==> src/rtl/tm_pkg.sv <==
// Shared types and constants for the stopwatch controller.
//   sw_state_e : IDLE / RUN / PAUSE
//   *_W        : field widths of ms / sec / min
//   *_MAX_DEF  : default terminal value of each field
package tm_pkg;
  typedef enum logic [1:0] {IDLE, RUN, PAUSE} sw_state_e;

  localparam int MS_W  = 10;
  localparam int SEC_W = 6;
  localparam int MIN_W = 7;

  localparam int MS_MAX_DEF  = 999;
  localparam int SEC_MAX_DEF = 59;
  localparam int MIN_MAX_DEF = 99;
endpackage

==> src/rtl/stopwatch_ctrl_if.sv <==
// Command/readout bundle of the stopwatch controller.
//   ms_tick, start_stop, lap, clear : one-cycle pulses into the controller
//   ms_out, sec_out, min_out        : displayed time
//   running, lap_active, overflow   : status flags
// master = command source / display, slave = stopwatch_ctrl.
interface stopwatch_ctrl_if;
  import tm_pkg::*;

  logic             ms_tick;
  logic             start_stop;
  logic             lap;
  logic             clear;
  logic [MS_W-1:0]  ms_out;
  logic [SEC_W-1:0] sec_out;
  logic [MIN_W-1:0] min_out;
  logic             running;
  logic             lap_active;
  logic             overflow;

  modport master (
    output ms_tick, start_stop, lap, clear,
    input  ms_out, sec_out, min_out, running, lap_active, overflow
  );

  modport slave (
    input  ms_tick, start_stop, lap, clear,
    output ms_out, sec_out, min_out, running, lap_active, overflow
  );
endinterface

==> src/rtl/tm_mod_cnt.sv <==
// Modulo counter 0..MAX, one field of the stopwatch.
//   clk, rst : clock, async active-high reset
//   en       : advance by one (wraps MAX -> 0)
//   clr      : synchronous zero, wins over en
//   value    : current count
//   carry    : en && value==MAX, feeds the next field's en
module tm_mod_cnt #(
  parameter int WIDTH = 10,
  parameter int MAX   = 999
) (
  input  logic             clk,
  input  logic             rst,
  input  logic             en,
  input  logic             clr,
  output logic [WIDTH-1:0] value,
  output logic             carry
);
  localparam logic [WIDTH-1:0] MAX_V = WIDTH'(MAX);

  logic [WIDTH-1:0] value_q, value_d;

  always_comb begin
    value_d = value_q;
    if (clr)     value_d = '0;
    else if (en) value_d = (value_q == MAX_V) ? '0 : value_q + 1'b1;
  end

  always_ff @(posedge clk or posedge rst) begin
    if (rst) value_q <= '0;
    else     value_q <= value_d;
  end

  assign value = value_q;
  assign carry = en && (value_q == MAX_V);
endmodule

==> src/rtl/stopwatch_ctrl.sv <==
// Stopwatch controller: accumulates ms ticks into min:sec.ms while running,
// with start/stop, lap freeze and clear.
//   clk, rst : clock, async active-high reset
//   bus      : stopwatch_ctrl_if.slave (commands in, display/status out)
module stopwatch_ctrl
  import tm_pkg::*;
#(
  parameter int MS_MAX  = MS_MAX_DEF,
  parameter int SEC_MAX = SEC_MAX_DEF,
  parameter int MIN_MAX = MIN_MAX_DEF
) (
  input  logic            clk,
  input  logic            rst,
  stopwatch_ctrl_if.slave bus
);
  sw_state_e state_q, state_d;

  logic [MS_W-1:0]  live_ms, snap_ms_q, snap_ms_d;
  logic [SEC_W-1:0] live_sec, snap_sec_q, snap_sec_d;
  logic [MIN_W-1:0] live_min, snap_min_q, snap_min_d;
  logic             lap_active_q, lap_active_d;
  logic             overflow_q, overflow_d;
  logic             cnt_en, ms_carry, sec_carry, min_carry;

  // Counting looks at the registered state, so a tick alongside the pause
  // command still counts and one alongside start does not. Clear drops it.
  assign cnt_en = (state_q == RUN) && bus.ms_tick && !bus.clear;

  tm_mod_cnt #(.WIDTH(MS_W), .MAX(MS_MAX)) u_ms (
    .clk(clk), .rst(rst), .en(cnt_en), .clr(bus.clear),
    .value(live_ms), .carry(ms_carry)
  );

  tm_mod_cnt #(.WIDTH(SEC_W), .MAX(SEC_MAX)) u_sec (
    .clk(clk), .rst(rst), .en(ms_carry), .clr(bus.clear),
    .value(live_sec), .carry(sec_carry)
  );

  tm_mod_cnt #(.WIDTH(MIN_W), .MAX(MIN_MAX)) u_min (
    .clk(clk), .rst(rst), .en(sec_carry), .clr(bus.clear),
    .value(live_min), .carry(min_carry)
  );

  always_comb begin
    state_d      = state_q;
    snap_ms_d    = snap_ms_q;
    snap_sec_d   = snap_sec_q;
    snap_min_d   = snap_min_q;
    lap_active_d = lap_active_q;
    overflow_d   = overflow_q;

    if (bus.clear) begin
      state_d      = IDLE;
      snap_ms_d    = '0;
      snap_sec_d   = '0;
      snap_min_d   = '0;
      lap_active_d = 1'b0;
      overflow_d   = 1'b0;
    end else begin
      if (bus.start_stop) begin
        unique case (state_q)
          IDLE:    state_d = RUN;
          RUN:     state_d = PAUSE;
          PAUSE:   state_d = RUN;
          default: state_d = IDLE;
        endcase
      end
      // Snapshot takes the live value before this cycle's increment.
      if (bus.lap && (state_q != IDLE)) begin
        if (!lap_active_q) begin
          snap_ms_d    = live_ms;
          snap_sec_d   = live_sec;
          snap_min_d   = live_min;
          lap_active_d = 1'b1;
        end else begin
          lap_active_d = 1'b0;
        end
      end
      if (min_carry) overflow_d = 1'b1;
    end
  end

  always_ff @(posedge clk or posedge rst) begin
    if (rst) begin
      state_q      <= IDLE;
      snap_ms_q    <= '0;
      snap_sec_q   <= '0;
      snap_min_q   <= '0;
      lap_active_q <= 1'b0;
      overflow_q   <= 1'b0;
    end else begin
      state_q      <= state_d;
      snap_ms_q    <= snap_ms_d;
      snap_sec_q   <= snap_sec_d;
      snap_min_q   <= snap_min_d;
      lap_active_q <= lap_active_d;
      overflow_q   <= overflow_d;
    end
  end

  assign bus.ms_out     = lap_active_q ? snap_ms_q  : live_ms;
  assign bus.sec_out    = lap_active_q ? snap_sec_q : live_sec;
  assign bus.min_out    = lap_active_q ? snap_min_q : live_min;
  assign bus.running    = (state_q == RUN);
  assign bus.lap_active = lap_active_q;
  assign bus.overflow   = overflow_q;
endmodule

==> src/flat_wrapper.sv <==
// flat-port wrapper written by rule: the top's interface ports become plain ports
module stopwatch_ctrl_flat import tm_pkg::*;
#(
  parameter int MS_MAX  = MS_MAX_DEF,
  parameter int SEC_MAX = SEC_MAX_DEF,
  parameter int MIN_MAX = MIN_MAX_DEF
)
  (clk, rst, bus_ms_tick, bus_start_stop, bus_lap, bus_clear, bus_ms_out, bus_sec_out, bus_min_out, bus_running, bus_lap_active, bus_overflow);
  stopwatch_ctrl_if bus_i ();
  input  logic clk;
  input  logic rst;
  input wire logic [$bits(bus_i.ms_tick)-1:0] bus_ms_tick;
  input wire logic [$bits(bus_i.start_stop)-1:0] bus_start_stop;
  input wire logic [$bits(bus_i.lap)-1:0] bus_lap;
  input wire logic [$bits(bus_i.clear)-1:0] bus_clear;
  output wire logic [$bits(bus_i.ms_out)-1:0] bus_ms_out;
  output wire logic [$bits(bus_i.sec_out)-1:0] bus_sec_out;
  output wire logic [$bits(bus_i.min_out)-1:0] bus_min_out;
  output wire logic [$bits(bus_i.running)-1:0] bus_running;
  output wire logic [$bits(bus_i.lap_active)-1:0] bus_lap_active;
  output wire logic [$bits(bus_i.overflow)-1:0] bus_overflow;
  assign bus_i.ms_tick = bus_ms_tick;
  assign bus_i.start_stop = bus_start_stop;
  assign bus_i.lap = bus_lap;
  assign bus_i.clear = bus_clear;
  assign bus_ms_out = bus_i.ms_out;
  assign bus_sec_out = bus_i.sec_out;
  assign bus_min_out = bus_i.min_out;
  assign bus_running = bus_i.running;
  assign bus_lap_active = bus_i.lap_active;
  assign bus_overflow = bus_i.overflow;
  stopwatch_ctrl #(.MS_MAX(MS_MAX), .SEC_MAX(SEC_MAX), .MIN_MAX(MIN_MAX)) u_core (.clk(clk), .rst(rst), .bus(bus_i));
endmodule
==> config.mk <==
export PLATFORM = ihp-sg13g2
export DESIGN_NAME = stopwatch_ctrl_flat
export DESIGN_NICKNAME = d
export VERILOG_FILES = /design/src/rtl/tm_pkg.sv /design/src/rtl/stopwatch_ctrl_if.sv /design/src/rtl/tm_mod_cnt.sv /design/src/rtl/stopwatch_ctrl.sv /design/src/flat_wrapper.sv
export SDC_FILE = /design/constraint.sdc
export NUM_CORES = 1
export LEC_CHECK = 0
export ABC_AREA = 1
export BUFFER_PORTS_ARGS = -buffer_cell sg13g2_buf_2
export CAP_MARGIN = 15
export CORE_MARGIN = 25
export CORE_UTILIZATION = 38
export CTS_CLUSTER_SIZE = 8
export DETAILED_ROUTE_END_ITERATION = 6
export GPL_TIMING_DRIVEN = 0
export PLACE_DENSITY = 0.59
export SYNTH_ARGS = -nofsm -noshare
export SYNTH_HDL_FRONTEND = slang
export SYNTH_SLANG_ARGS = --single-unit
==> constraint.sdc <==
create_clock -name clk -period 1.45 [get_ports clk]
set_input_delay 0 -clock clk [delete_from_list [all_inputs] [get_ports clk]]
set_output_delay 0 -clock clk [all_outputs]
set_load 0.05 [all_outputs]
* After elaboration in Yosys (flattened, before gate mapping)
Cells that the tools add are included.
Operators by class: $add $sub $neg 3, equal/unequal tests 5, mux-type cells 26, reductions and logical operators 16
Operators by type and width (count):
- $mux W10 | 6
- $mux W7 | 6
- $mux W6 | 6
- $reduce_bool A2 Y1 | 7
- $add A10 B1 Y10 const B | 1
- $eq A10 B10 Y1 const B | 1
- $add A7 B1 Y7 const B | 1
- $eq A7 B7 Y1 const B | 1
- $add A6 B1 Y6 const B | 1
- $eq A6 B6 Y1 const B | 1
- $logic_and A1 B1 Y1 | 6
- $mux W1 | 5
- $mux W2 | 2
- $pmux W2 S2 | 1
- $eq A2 B1 Y1 const B | 1
- $eq A2 B2 Y1 const B | 1
- $logic_not A2 Y1 | 1
- $reduce_or A2 Y1 | 1
- $logic_not A1 Y1 | 1
Word-level totals: bits in registers 50, input bits 6, output and inout port bits 26, word-level logic and storage cells 59

* Logic depth before layout (Yosys ltp)
Gate-level depths: netlist of run 1.
word-level depth 8, depth in mapped cells 10, mapped depth without buffers 10

* Hierarchy
A second synthesis of run 1 with hierarchy kept.
Second synthesis, totals: cells, all modules 358, area, all modules 5094.8 sq um
Modules (own cells, without submodules):
- stopwatch_ctrl | times used 1, cells each 201, area each 2808.7 sq um, sequential area each 1322.7 sq um
- tm_mod_cnt at u_core.u_ms | times used 1, cells each 72, area each 1012.4 sq um, sequential area each 489.9 sq um
- tm_mod_cnt at u_core.u_min | times used 1, cells each 47, area each 680.4 sq um, sequential area each 342.9 sq um
- tm_mod_cnt at u_core.u_sec | times used 1, cells each 38, area each 593.3 sq um, sequential area each 293.9 sq um

* Worst setup path before layout of run 1
Ideal clock, no wire load.
path type register to register, from register u_core.lap_active_q, in the netlist u_core.bus.lap_active, to register u_core.snap_min_q[0], library setup time 0.130 ns, arrival time 1.256 ns, required time 1.320 ns, setup slack 0.064 ns, cell stages (with the launch flop) 6, buffers on the path 2, period minus slack after synthesis 1.386 ns, path through dfrbpq_1 -> buf_1 -> buf_1 -> o21ai_1 -> nand2_1 -> o21ai_1
Between the ends: cells in the longest elaborated chain, start to end 3
Ends and longest elaborated chain:
- start, declared | line stopwatch_ctrl.sv:21 | logic lap_active_q, lap_active_d;
- start signal, assigned | line stopwatch_ctrl.sv:96 | lap_active_q <= lap_active_d;
- $mux W7
- net bus_min_out[0] | line flat_wrapper.sv:18 | output wire logic [$bits(bus_i.min_out)-1:0] bus_min_out;
- $mux W7 (2 in series)
- end signal, assigned | line stopwatch_ctrl.sv:95 | snap_min_q <= snap_min_d;
- end, declared | line stopwatch_ctrl.sv:20 | logic [MIN_W-1:0] live_min, snap_min_q, snap_min_d;
The timed path passes the listed nets, and every way through them passes these cells. The select of a mux whose other input is x is not followed. A chain may end at the register's enable or synchronous reset.

* Worst setup path after layout of run 1
from register u_core.lap_active_q, in the netlist u_core.bus.lap_active, to output port bus_min_out[4]
Between the ends: cells in the longest elaborated chain, start to end 1
Ends and longest elaborated chain (line):
- $mux W7
- end, declared | flat_wrapper.sv:18
No other way between the ends.

==> key figures, run 1 <==
Status
  • Outcome: completed

Finish
  • Ratio of cells with drive above 1 in the final layout: 12.90%
  • Synthesis-to-layout area growth: 14.33%
  • Diode count: 0
  • Nets: around 410
  • Post-route cell area: roughly 5400 sq um
  • Post-route non-filler standard cell count: between 400 and 500

STA
  • Clk_skew: approximately 3.9 ps
  • Post-layout min period: approximately 1300 ps
  • Hold_ws: around 110 ps
  • Worst-Margin Slew: between 200 and 300 ps
  • # setup viols final: 0
  • Max-fanout violation count: 0
  • Achievable Freq: roughly 770 MHz
  • Final setup TNS: 0 ps
  • RSZ-0062 raised after global routing: false
  • Worst relative slew slack: slightly below 90%
  • Max-slew violations: 0
  • Final worst path period share: 90.10%
  • Fin. Hold Viols: 0
  • Final WS setup: about 140 ps

Drt
  • Final ANT Viol Nets: 0
  • Residual DRC: 0
  • Vias: ~2.3k
  • Final wirelength: 9.814 mm
  • Via/cell ratio: 5.669
  • Drt pass-1 iters: 4
  • Routed WL per cell: around 24 microns
  • DR iter-0 viols: approximately 140

CTS
  • Root Buffer: buf_4
  • H-Tree Depth: 3
  • Num CTS Buffers: 9
  • CTS tree: built
  • Worst-path clk slew: around 50 ps
  • Clock sinks: 50
  • Clk Latency, worst-skew pair: 240 ps
  • Clock Path Buffers: 2

Setup path
  • WP data arrival: around 1300 ps
  • Req. time, crit path: between 1000 and 1500 ps
  • CP startpoint kind: flop
  • Kind of critical path: flop to output pin
  • Endpoint type of the worst setup path: output pin
  • CP Max Fanout: 8

Placed design
  • Worst setup slack after placement: -50.54 ps
  • Post-Place Cells: ~400
  • Area post-placement: a little over 5000 sq um
  • I/O Buffers: 30
  • HPWL after detailed placement: 7.664 mm
  • GP Congestion: 0.4743

Global route
  • GRT Max-Usage Layer: Metal2
  • Largest net degree at the start of global routing: 9
  • Initial antenna violation count: 0
  • Tot GR Track Use: 5.351%
  • Vias in the first global route: 2338
  • Global routing usage on Metal4: 0%
  • Metal3 Use GR: ~7.9%
  • Metal2 usage: between 10% and 20%
  • First-pass GRT wire length: 15.65 mm
  • Global route total overflow: 0

Yosys
  • Post-Syn Area per Cell: 13.93 sq um
  • Yosys cell types: 20
  • Sequential element share of the synthesized area: between 50 and 60%
  • Syn_nets: roughly 350
  • Synthesized area: approximately 4700 sq um
  • Yosys reg bits: 50
  • Yosys warns: 1
  • Syn Inst Count: ~340

Die
  • # Taps: 0
  • Core ar.: 12150 sq um
  • Die Height: 161.5 microns
  • Initial Utilization: between 30 and 40%
  • IO Count: 32
  • Die area: between 20000 and 30000 sq um
  • Cell row count: 29
  • Die width: approximately 160 microns

Hold path
  • Worst min-delay path category: input port to flop

Power and ir drop
  • VDD IR-drop max: 5.021 mV
  • Cell area power density: around 580 nW/um^2
  • Lkg Pwr: about 440 nW

Job
  • Max Cap Viol: 0
## flip-flops by register name, summed over array words and instances (netlist names)
signal / cells
u_core.snap_ms_q: 10
u_core.u_ms.value: 10
u_core.snap_min_q: 7
u_core.u_min.value: 7
u_core.snap_sec_q: 6
u_core.u_sec.value: 6
u_core.state_q: 2
u_core.bus.lap_active: 1
u_core.bus.overflow: 1
## power by group
group	internal (W)	switching, W	total [W]
Sequential	0.00191	0.0000163	0.00192
Clock	0.000241	0.000311	0.000553
Combinational	0.000173	0.000483	0.000657
Total	0.00232	0.000811	0.00313
## synthesized netlist by cell type
cell type | n | share of area, %
nor3_1 | 10 | 1.9
buf_4 | 1 | 0.31
nor2b_2 | 1 | 0.27
nand2_2 | 1 | 0.23
inv_1 | 54 | 6.2
inv_2 | 2 | 0.31
nor2b_1 | 4 | 0.77
xnor2_1 | 5 | 1.5
a221oi_1 | 1 | 0.31
nand3_1 | 13 | 2.5
nor2_2 | 4 | 0.92
nand2_1 | 86 | 13
a21oi_1 | 22 | 4.2
dfrbpq_1 | 50 | 52
nand2b_1 | 1 | 0.19
nor2_1 | 25 | 3.8
o21ai_1 | 48 | 9.2
buf_8 | 1 | 0.50
nand3b_1 | 1 | 0.27
buf_1 | 9 | 1.4
## layout make-up
cell class	instances	area, sq um
clock buffers	9	130.6
multi-input cells	222	1862
plain buffers	11	103.4
fillers	765	6755
flip-flops and latches	50	2449
inverters	56	308.4
repair buffers	57	513.5
clock inverters	6	32.66
## critical path: stages (launching register included)
cell,delay [ps]
dfrbpq_1,220
buf_1,130
buf_2,150
buf_1,160
buf_4,160
o21ai_1,90
buf_2,150
## per-stage QoR
stage	util [%]	power, W
floorplan	-	0.002335
global placement	41.10	0.002533
detailed placement	42.41	0.002593
CTS	44.25	0.003151
global route	44.42	0.003273
finish	44.42	0.003132
## cell families after synthesis
group	Yosys count	share of synthesized area, %
xor+xnor	5	1.537
compound gates	71	13.75
simple gates	146	24.13
flops	50	51.86
buf+inv	67	8.721
## layer usage
metal	vias to the layer above	share of wire, %	wire length (microns)
Metal5	-	0	0
Metal4	0	1.5	148
Metal3	26	42	4158
Metal2	1061	56	5507
Metal1	1243	-	-
## path summary, 6_finish.rpt
kind	startpoint	end	slack, ps	cells past startpoint
min	bus_lap	u_core.snap_ms_q[3]	110	5
min reg2reg	u_core.snap_ms_q[8]	u_core.snap_ms_q[8]	300	2
max	u_core.bus.lap_active	bus_min_out[4]	140	6
min in group asynchronous	rst	u_core.u_min.value[2]	180	3
max reg2reg	u_core.u_ms.value[6]	u_core.u_min.value[4]	170	10
max in group asynchronous	rst	u_core.state_q[0]	960	4
## timing repair
| action | in CTS | in global routing |
|---|---|---|
| setup endpoints to repair | 20 | 21 |
| hold buffers | 3 | 0 |
| gates resized for setup | 2 | 4 |
| hold endpoints to repair | 3 | 0 |
| pin swaps | 1 | 2 |
| setup buffers | 1 | 1 |
## cells in the final DEF, fill, tap and decap left out, drive strengths merged, types with 3 or more instances in the layout
master and count:
nor2 29, o21ai 48, nand3 13, inv 62, nor3 10, dlygate4sd3 3, dfrbpq 50, buf 74
xnor2 5, a21oi 22, nand2 87, nor2b 5
No activity file was read; power rests on OpenSTA's default activity.
==> run 2: changes to the inputs <==
- CORE_MARGIN: 25 -> 22
==> key figures, run 2 (synthesized netlist as in run 1, its figures left out) <==
Finish
  • Area of the multi-input gates: 1862 sq um (unchanged)
  • Register area: 2449 sq um (unchanged)
  • Diode count: 0 (unchanged)
  • Nets: 415 (+0.48%)
  • Synthesis-to-layout area growth: 14.44%
  • Util after Layout: 44.28% (-0.15 points)
  • Commonest cells after routing, fill and taps aside: nand2_1, inv_1, dfrbpq_1
  • Ratio of cells with drive above 1 in the final layout: 13.08% (+0.18 points)
  • Post-route cell area: 5405 sq um (+0.10%)
  • Most common cell after layout, fill and taps aside: nand2_1
  • Fillers: 767 (+0.26%)

Power and ir drop
  • Lkg Pwr: 441.3 nW (+0.35%)
  • Power consumption: 0.003117 W (-0.50%)
  • Cell area power density: 576.6 nW/um^2 (-0.60%)
  • VDD IR-drop max: 6.222 mV (+24%)

Drt
  • Drt pass-1 iters: 4 (unchanged)
  • Final ANT Viol Nets: 0 (unchanged)
  • Via/cell ratio: 5.683 (+0.24%)
  • Residual DRC: 0 (unchanged)
  • Metal2 WL: 5.225 mm (-5.1%)
  • Metal4 wire len: 150 microns (+1.4%)
  • Final wirelength: 9.674 mm (-1.4%)
  • Highest routed layer: Metal4
  • DR iter-0 viols: 92 (-35%)
  • Vias: 2347 (+0.73%)
  • Routed wl Metal3: 4.298 mm (+3.4%)
  • Routed WL per cell: 23.42 microns (-1.9%)

Global route
  • Global route total overflow: 0 (unchanged)
  • First-pass GRT wire length: 15.03 mm (-4.0%)
  • Tot GR Track Use: 5.548% (+0.20 points)
  • Initial antenna violation count: 0 (unchanged)
  • Largest net degree at the start of global routing: 9 (unchanged)
  • Vias in the first global route: 2469 (+5.6%)

STA
  • Achievable Freq: 742.0 MHz (-3.1%)
  • Final worst path period share: 92.94% (+2.8 points)
  • RSZ-0062 raised after global routing: false
  • # setup viols final: 0 (unchanged)
  • Worst-Margin Slew: 271.4 ps (-9.639 ps)
  • Post-layout min period: 1348 ps (+41.17 ps)
  • Final WS setup: 102.4 ps (-41.17 ps)
  • Worst relative slew slack: 89.18% (+0.38 points)
  • Clk_skew: 4.648 ps (+0.7784 ps)
  • Max-slew violations: 0 (unchanged)
  • Max-fanout violation count: 0 (unchanged)
  • Fin. Hold Viols: 0 (unchanged)

CTS
  • Worst-path clk slew: 50 ps (about the same)
  • Clock sinks: 50 (unchanged)
  • Clock Path Buffers: 2 (unchanged)
  • H-Tree Depth: 3 (unchanged)
  • Num CTS Buffers: 9 (unchanged)
  • Root Buffer: buf_4
  • Clk Latency, worst-skew pair: 240 ps (about the same)
  • CTS tree: built

Setup path
  • CP Max Fanout: 8 (unchanged)
  • R2R Setup Slk: 100 ps (-70 ps)
  • CP startpoint kind: flop
  • Endpoint type of the worst setup path: flop
  • Worst Reg2Reg Path Length in Cells: 10 (unchanged)
  • WP data arrival: 1470 ps (+160 ps)
  • Reg2reg start: u_core.u_ms.value[0]
  • R2R Path End: u_core.u_min.value[2]
  • Kind of critical path: flop to flop
  • Req. time, crit path: 1570 ps (+120 ps)

Hold path
  • Hold path depth: 5 (unchanged)
  • Hold Startpoint: bus_lap
  • WHS Endpoint: u_core.snap_min_q[6]
  • Worst min-delay path category: input port to flop

Placed design
  • HPWL after detailed placement: 7.384 mm (-3.6%)
  • Worst setup slack after placement: -47.38 ps (+3.160 ps)
  • I/O Buffers: 30 (unchanged)
  • Area post-placement: 5162 sq um (+0.14%)
  • GP Congestion: 0.4861 (+2.5%)

Status
  • Outcome: completed

Die
  • Initial Utilization: 38.69% (-0.17 points)
  • Core ar.: 12210 sq um (+0.43%)
  • Die area: 24180 sq um (-7.3%)
  • Die Height: 155.5 microns (-3.7%)
  • Cell row count: 29 (unchanged)
  • IO Count: 32 (unchanged)
  • Die width: 155.5 microns (-3.7%)
  • # Taps: 0 (unchanged)

Job
  • Max Cap Viol: 0 (unchanged)
[run 2: cell count changes in the layout (fill, tap and decap cells not counted), sizes merged]
| cell | before | now |
|---|---|---|
| buf | 74 | 76 |
[run 2: layer usage]
| metal | vias to the layer above | global-route usage [%] |
|---|---|---|
| Metal1 | 1257 | - |
| Metal2 | 1063 | 13.72 |
| Metal3 | 27 | 9.022 |
| Metal4 | 0 | 0 |
| Metal5 | - | 0 |
[run 2: area by class of cell]
| cell class | instances | area share [%] |
|---|---|---|
| Inverter | 56 | 5.707 |
| Buffer | 11 | 1.913 |
| Sequential cell | 50 | 45.32 |
| Timing Repair Buffer | 59 | 9.601 |
| Clock inverter | 6 | 0.6042 |
| Clock buffer | 9 | 2.417 |
| Multi-Input combinational cell | 222 | 34.44 |
[run 2: worst max-delay path by stage]
| stage | from | to | slack [ps] | cells after the start |
|---|---|---|---|---|
| detailed placement | u_core.state_q[0] | u_core.u_min.value[5] | -50 | 10 |
| floorplan | u_core.bus.lap_active | u_core.snap_min_q[0] | 60 | 5 |
| global placement | rst | u_core.state_q[0] | -100 | 2 |
| global route | u_core.u_ms.value[0] | u_core.u_min.value[2] | 8 | 10 |
| finish | u_core.u_ms.value[0] | u_core.u_min.value[2] | 100 | 10 |
| CTS | u_core.bus.lap_active | bus_ms_out[6] | 4 | 6 |
[run 2: metrics by stage]
stage / hold WS (ps) / setup TNS [ps] / std cells
5_1_grt: 109.9 / 0 / 413
4_1_cts: 99.09 / 0 / 411
3_5_place_dp: 155.6 / -282.8 / 392
3_3_place_gp: 160.3 / -4471 / 369
6_report: 110.8 / 0 / 413
2_1_floorplan: 72.02 / 0 / 339
[run 2: critical path, stage by stage, from the launching register on]
cell,delay [ps]
dfrbpq_1,230
nand3_1,180
nor2_2,80
inv_1,50
nor2_2,110
nor2_2,80
buf_8,90
buf_2,120
nor2_2,160
nand2_1,80
nand2_1,50
[run 2: repair_timing]
action / in CTS / in global routing
setup buffers: 1 / 2
setup endpoints to repair: 15 / 21
hold buffers: 3 / 0
endpoints found under the hold margin: 3 / 0
pin swaps: 1 / 3
resized for setup: 1 / 4
[run 2: power by group]
group          internal, W  total, W  switching, W
combinational     0.000163  0.000636      0.000474
sequential         0.00191   0.00192     0.0000170
clock             0.000242  0.000557      0.000315
==> run 3: changes to the inputs <==
- ABC_CLOCK_PERIOD_IN_PS: not set -> 1450
- CTS_BUF_LIST: not set -> sg13g2_buf_16
==> key figures, run 3 (synthesized netlist as in run 1, its figures left out) <==
Job
  • Max Cap Viol: 0 (unchanged)

Global route
  • Global routing usage on Metal4: 0% (unchanged)
  • Tot GR Track Use: 5.623% (+0.075 points)
  • GRT Max-Usage Layer: Metal2
  • Metal3 Use GR: 9.328% (+0.31 points)
  • Initial antenna violation count: 0 (unchanged)
  • Global route total overflow: 0 (unchanged)
  • First-pass GRT wire length: 15.13 mm (+0.67%)
  • Largest net degree at the start of global routing: 9 (unchanged)
  • Vias in the first global route: 2457 (-0.49%)
  • Metal2 usage: 13.67% (-0.058 points)

Finish
  • Ratio of cells with drive above 1 in the final layout: 12.86% (-0.21 points)
  • Synthesis-to-layout area growth: 19.94%
  • Post-route cell area: 5665 sq um (+4.8%)
  • Commonest cells after routing, fill and taps aside: nand2_1, inv_1, dfrbpq_1
  • Nets: 414 (-0.24%)
  • Diode count: 0 (unchanged)
  • Most common cell after layout, fill and taps aside: nand2_1
  • Post-route non-filler standard cell count: 412 (-0.24%)

Status
  • Outcome: completed

Power and ir drop
  • Lkg Pwr: 432.9 nW (-1.9%)
  • Cell area power density: 688.1 nW/um^2 (+19%)
  • VDD IR-drop max: 7.619 mV (+22%)

Drt
  • DR iter-0 viols: 104 (+13%)
  • Final wirelength: 9.690 mm (+0.17%)
  • Drt pass-1 iters: 4 (unchanged)
  • Residual DRC: 0 (unchanged)
  • Final ANT Viol Nets: 0 (unchanged)
  • Routed WL per cell: 23.52 microns (+0.41%)
  • Vias: 2367 (+0.85%)
  • Via/cell ratio: 5.745 (+1.1%)

Placed design
  • Post-Place Cells: 392 (unchanged)
  • GP Congestion: 0.4861 (unchanged)
  • Area post-placement: 5162 sq um (unchanged)
  • HPWL after detailed placement: 7.384 mm (unchanged)
  • Worst setup slack after placement: -47.38 ps (unchanged)
  • I/O Buffers: 30 (unchanged)

Hold path
  • Worst min-delay path category: input port to flop

Setup path
  • Buf/Inv on CP: 3 (unchanged)
  • CP most frequent cell: nor2_2
  • CP startpoint kind: flop
  • Kind of critical path: flop to flop
  • Endpoint type of the worst setup path: flop
  • Worst path slowest cell: dfrbpq_1
  • Worst path max stage delay: 220 ps (about the same)
  • CP top delay family: simple AND/OR/NAND/NOR gates
  • Req. time, crit path: 1490 ps (-80 ps)
  • WP data arrival: 1380 ps (-90 ps)
  • CP Max Fanout: 8 (unchanged)
  • CP cell instances: nand3_1 -> nor2_2 -> inv_1 -> nor2_2 -> nor2_2 -> buf_8 -> buf_2 -> nor2_2 -> nand2_1 -> nand2_1

STA
  • Achievable Freq: 747.7 MHz (+0.77%)
  • Final worst path period share: 92.23% (-0.71 points)
  • Post-layout min period: 1337 ps (-10.26 ps)
  • Clk_skew: 2.836 ps (-1.812 ps)
  • Final WS setup: 112.6 ps (+10.26 ps)
  • Final setup TNS: 0 ps (unchanged)
  • Worst relative slew slack: 89.07% (-0.11 points)
  • Fin. Hold Viols: 0 (unchanged)
  • Worst-Margin Slew: 274.1 ps (+2.726 ps)
  • Max-fanout violation count: 0 (unchanged)
  • Hold_ws: 188.5 ps (+77.77 ps)
  • # setup viols final: 0 (unchanged)
  • Max-slew violations: 0 (unchanged)
  • RSZ-0062 raised after global routing: false

CTS
  • CTS tree: built
  • Clock Path Buffers: 2 (unchanged)
  • Num CTS Buffers: 9 (unchanged)
  • H-Tree Depth: 3 (unchanged)
  • Clk Latency, worst-skew pair: 160 ps (-80 ps)
  • Root Buffer: buf_16
  • Clock sinks: 50 (unchanged)
  • Worst-path clk slew: 20 ps (-30 ps)

Die
  • Initial Utilization: 38.69% (unchanged)
  • Die width: 155.5 microns (unchanged)
  • Core ar.: 12210 sq um (unchanged)
  • Cell row count: 29 (unchanged)
  • # Taps: 0 (unchanged)
  • Die Height: 155.5 microns (unchanged)
  • IO Count: 32 (unchanged)
  • Die area: 24180 sq um (unchanged)
==> run 3: cell types whose count changed in the layout (fill, tap and decap cells not counted), sizes merged <==
cell | previous run | this run
dlygate4sd3 | 3 | 2
==> run 3: repair_timing <==
action,4_1_cts,5_1_grt
setup buffers,1,2
hold buffers,2,0
setup endpoints to repair,7,17
pin swaps,1,4
hold endpoints to repair,3,0
resized for setup,0,4
==> run 3: path summary, 6_finish.rpt <==
check / start / to / slack [ps] / cells after the start
max: u_core.state_q[0] / u_core.u_min.value[5] / 110 / 10
min: bus_lap / u_core.snap_ms_q[2] / 190 / 5
max reg2reg: u_core.state_q[0] / u_core.u_min.value[5] / 110 / 10
min reg2reg: u_core.snap_sec_q[5] / u_core.snap_sec_q[5] / 300 / 2
max in group asynchronous: rst / u_core.snap_min_q[1] / 880 / 4
min in group asynchronous: rst / u_core.u_min.value[1] / 370 / 4
==> run 3: tightest hold or removal path, delay by kind of cell <==
| kind | cells | cell delay, ps |
|---|---|---|
| compound gates | 2 | 90 |
| buf+inv | 1 | 60 |
| simple gates | 2 | 170 |
==> run 3: routing by layer <==
metal / wire length [microns] / vias up
Metal5: 5 / -
Metal2: 4980 / 1060
Metal3: 4306 / 56
Metal1: - / 1249
Metal4: 398 / 2
==> run 3: cell type report <==
cell class / count / area (sq um)
fillers: 752 / 6543
flip-flops and latches: 50 / 2449
multi-input cells: 222 / 1862
repair buffers: 58 / 500.8
clock buffers: 9 / 408.2
inverters: 56 / 308.4
plain buffers: 11 / 103.4
clock inverters: 6 / 32.66
==> run 3: stage by stage <==
step / power (W) / utilization [%]
floorplan: 0.002335 / -
global placement: 0.002531 / 40.92
detailed placement: 0.002581 / 42.29
CTS: 0.003929 / 46.22
global route: 0.004030 / 46.40
finish: 0.003898 / 46.40
==> run 3: where the power goes <==
group / internal, W / switching [W]
sequential: 0.00192 / 0.0000168
clock: 0.000914 / 0.000421
combinational: 0.000157 / 0.000469
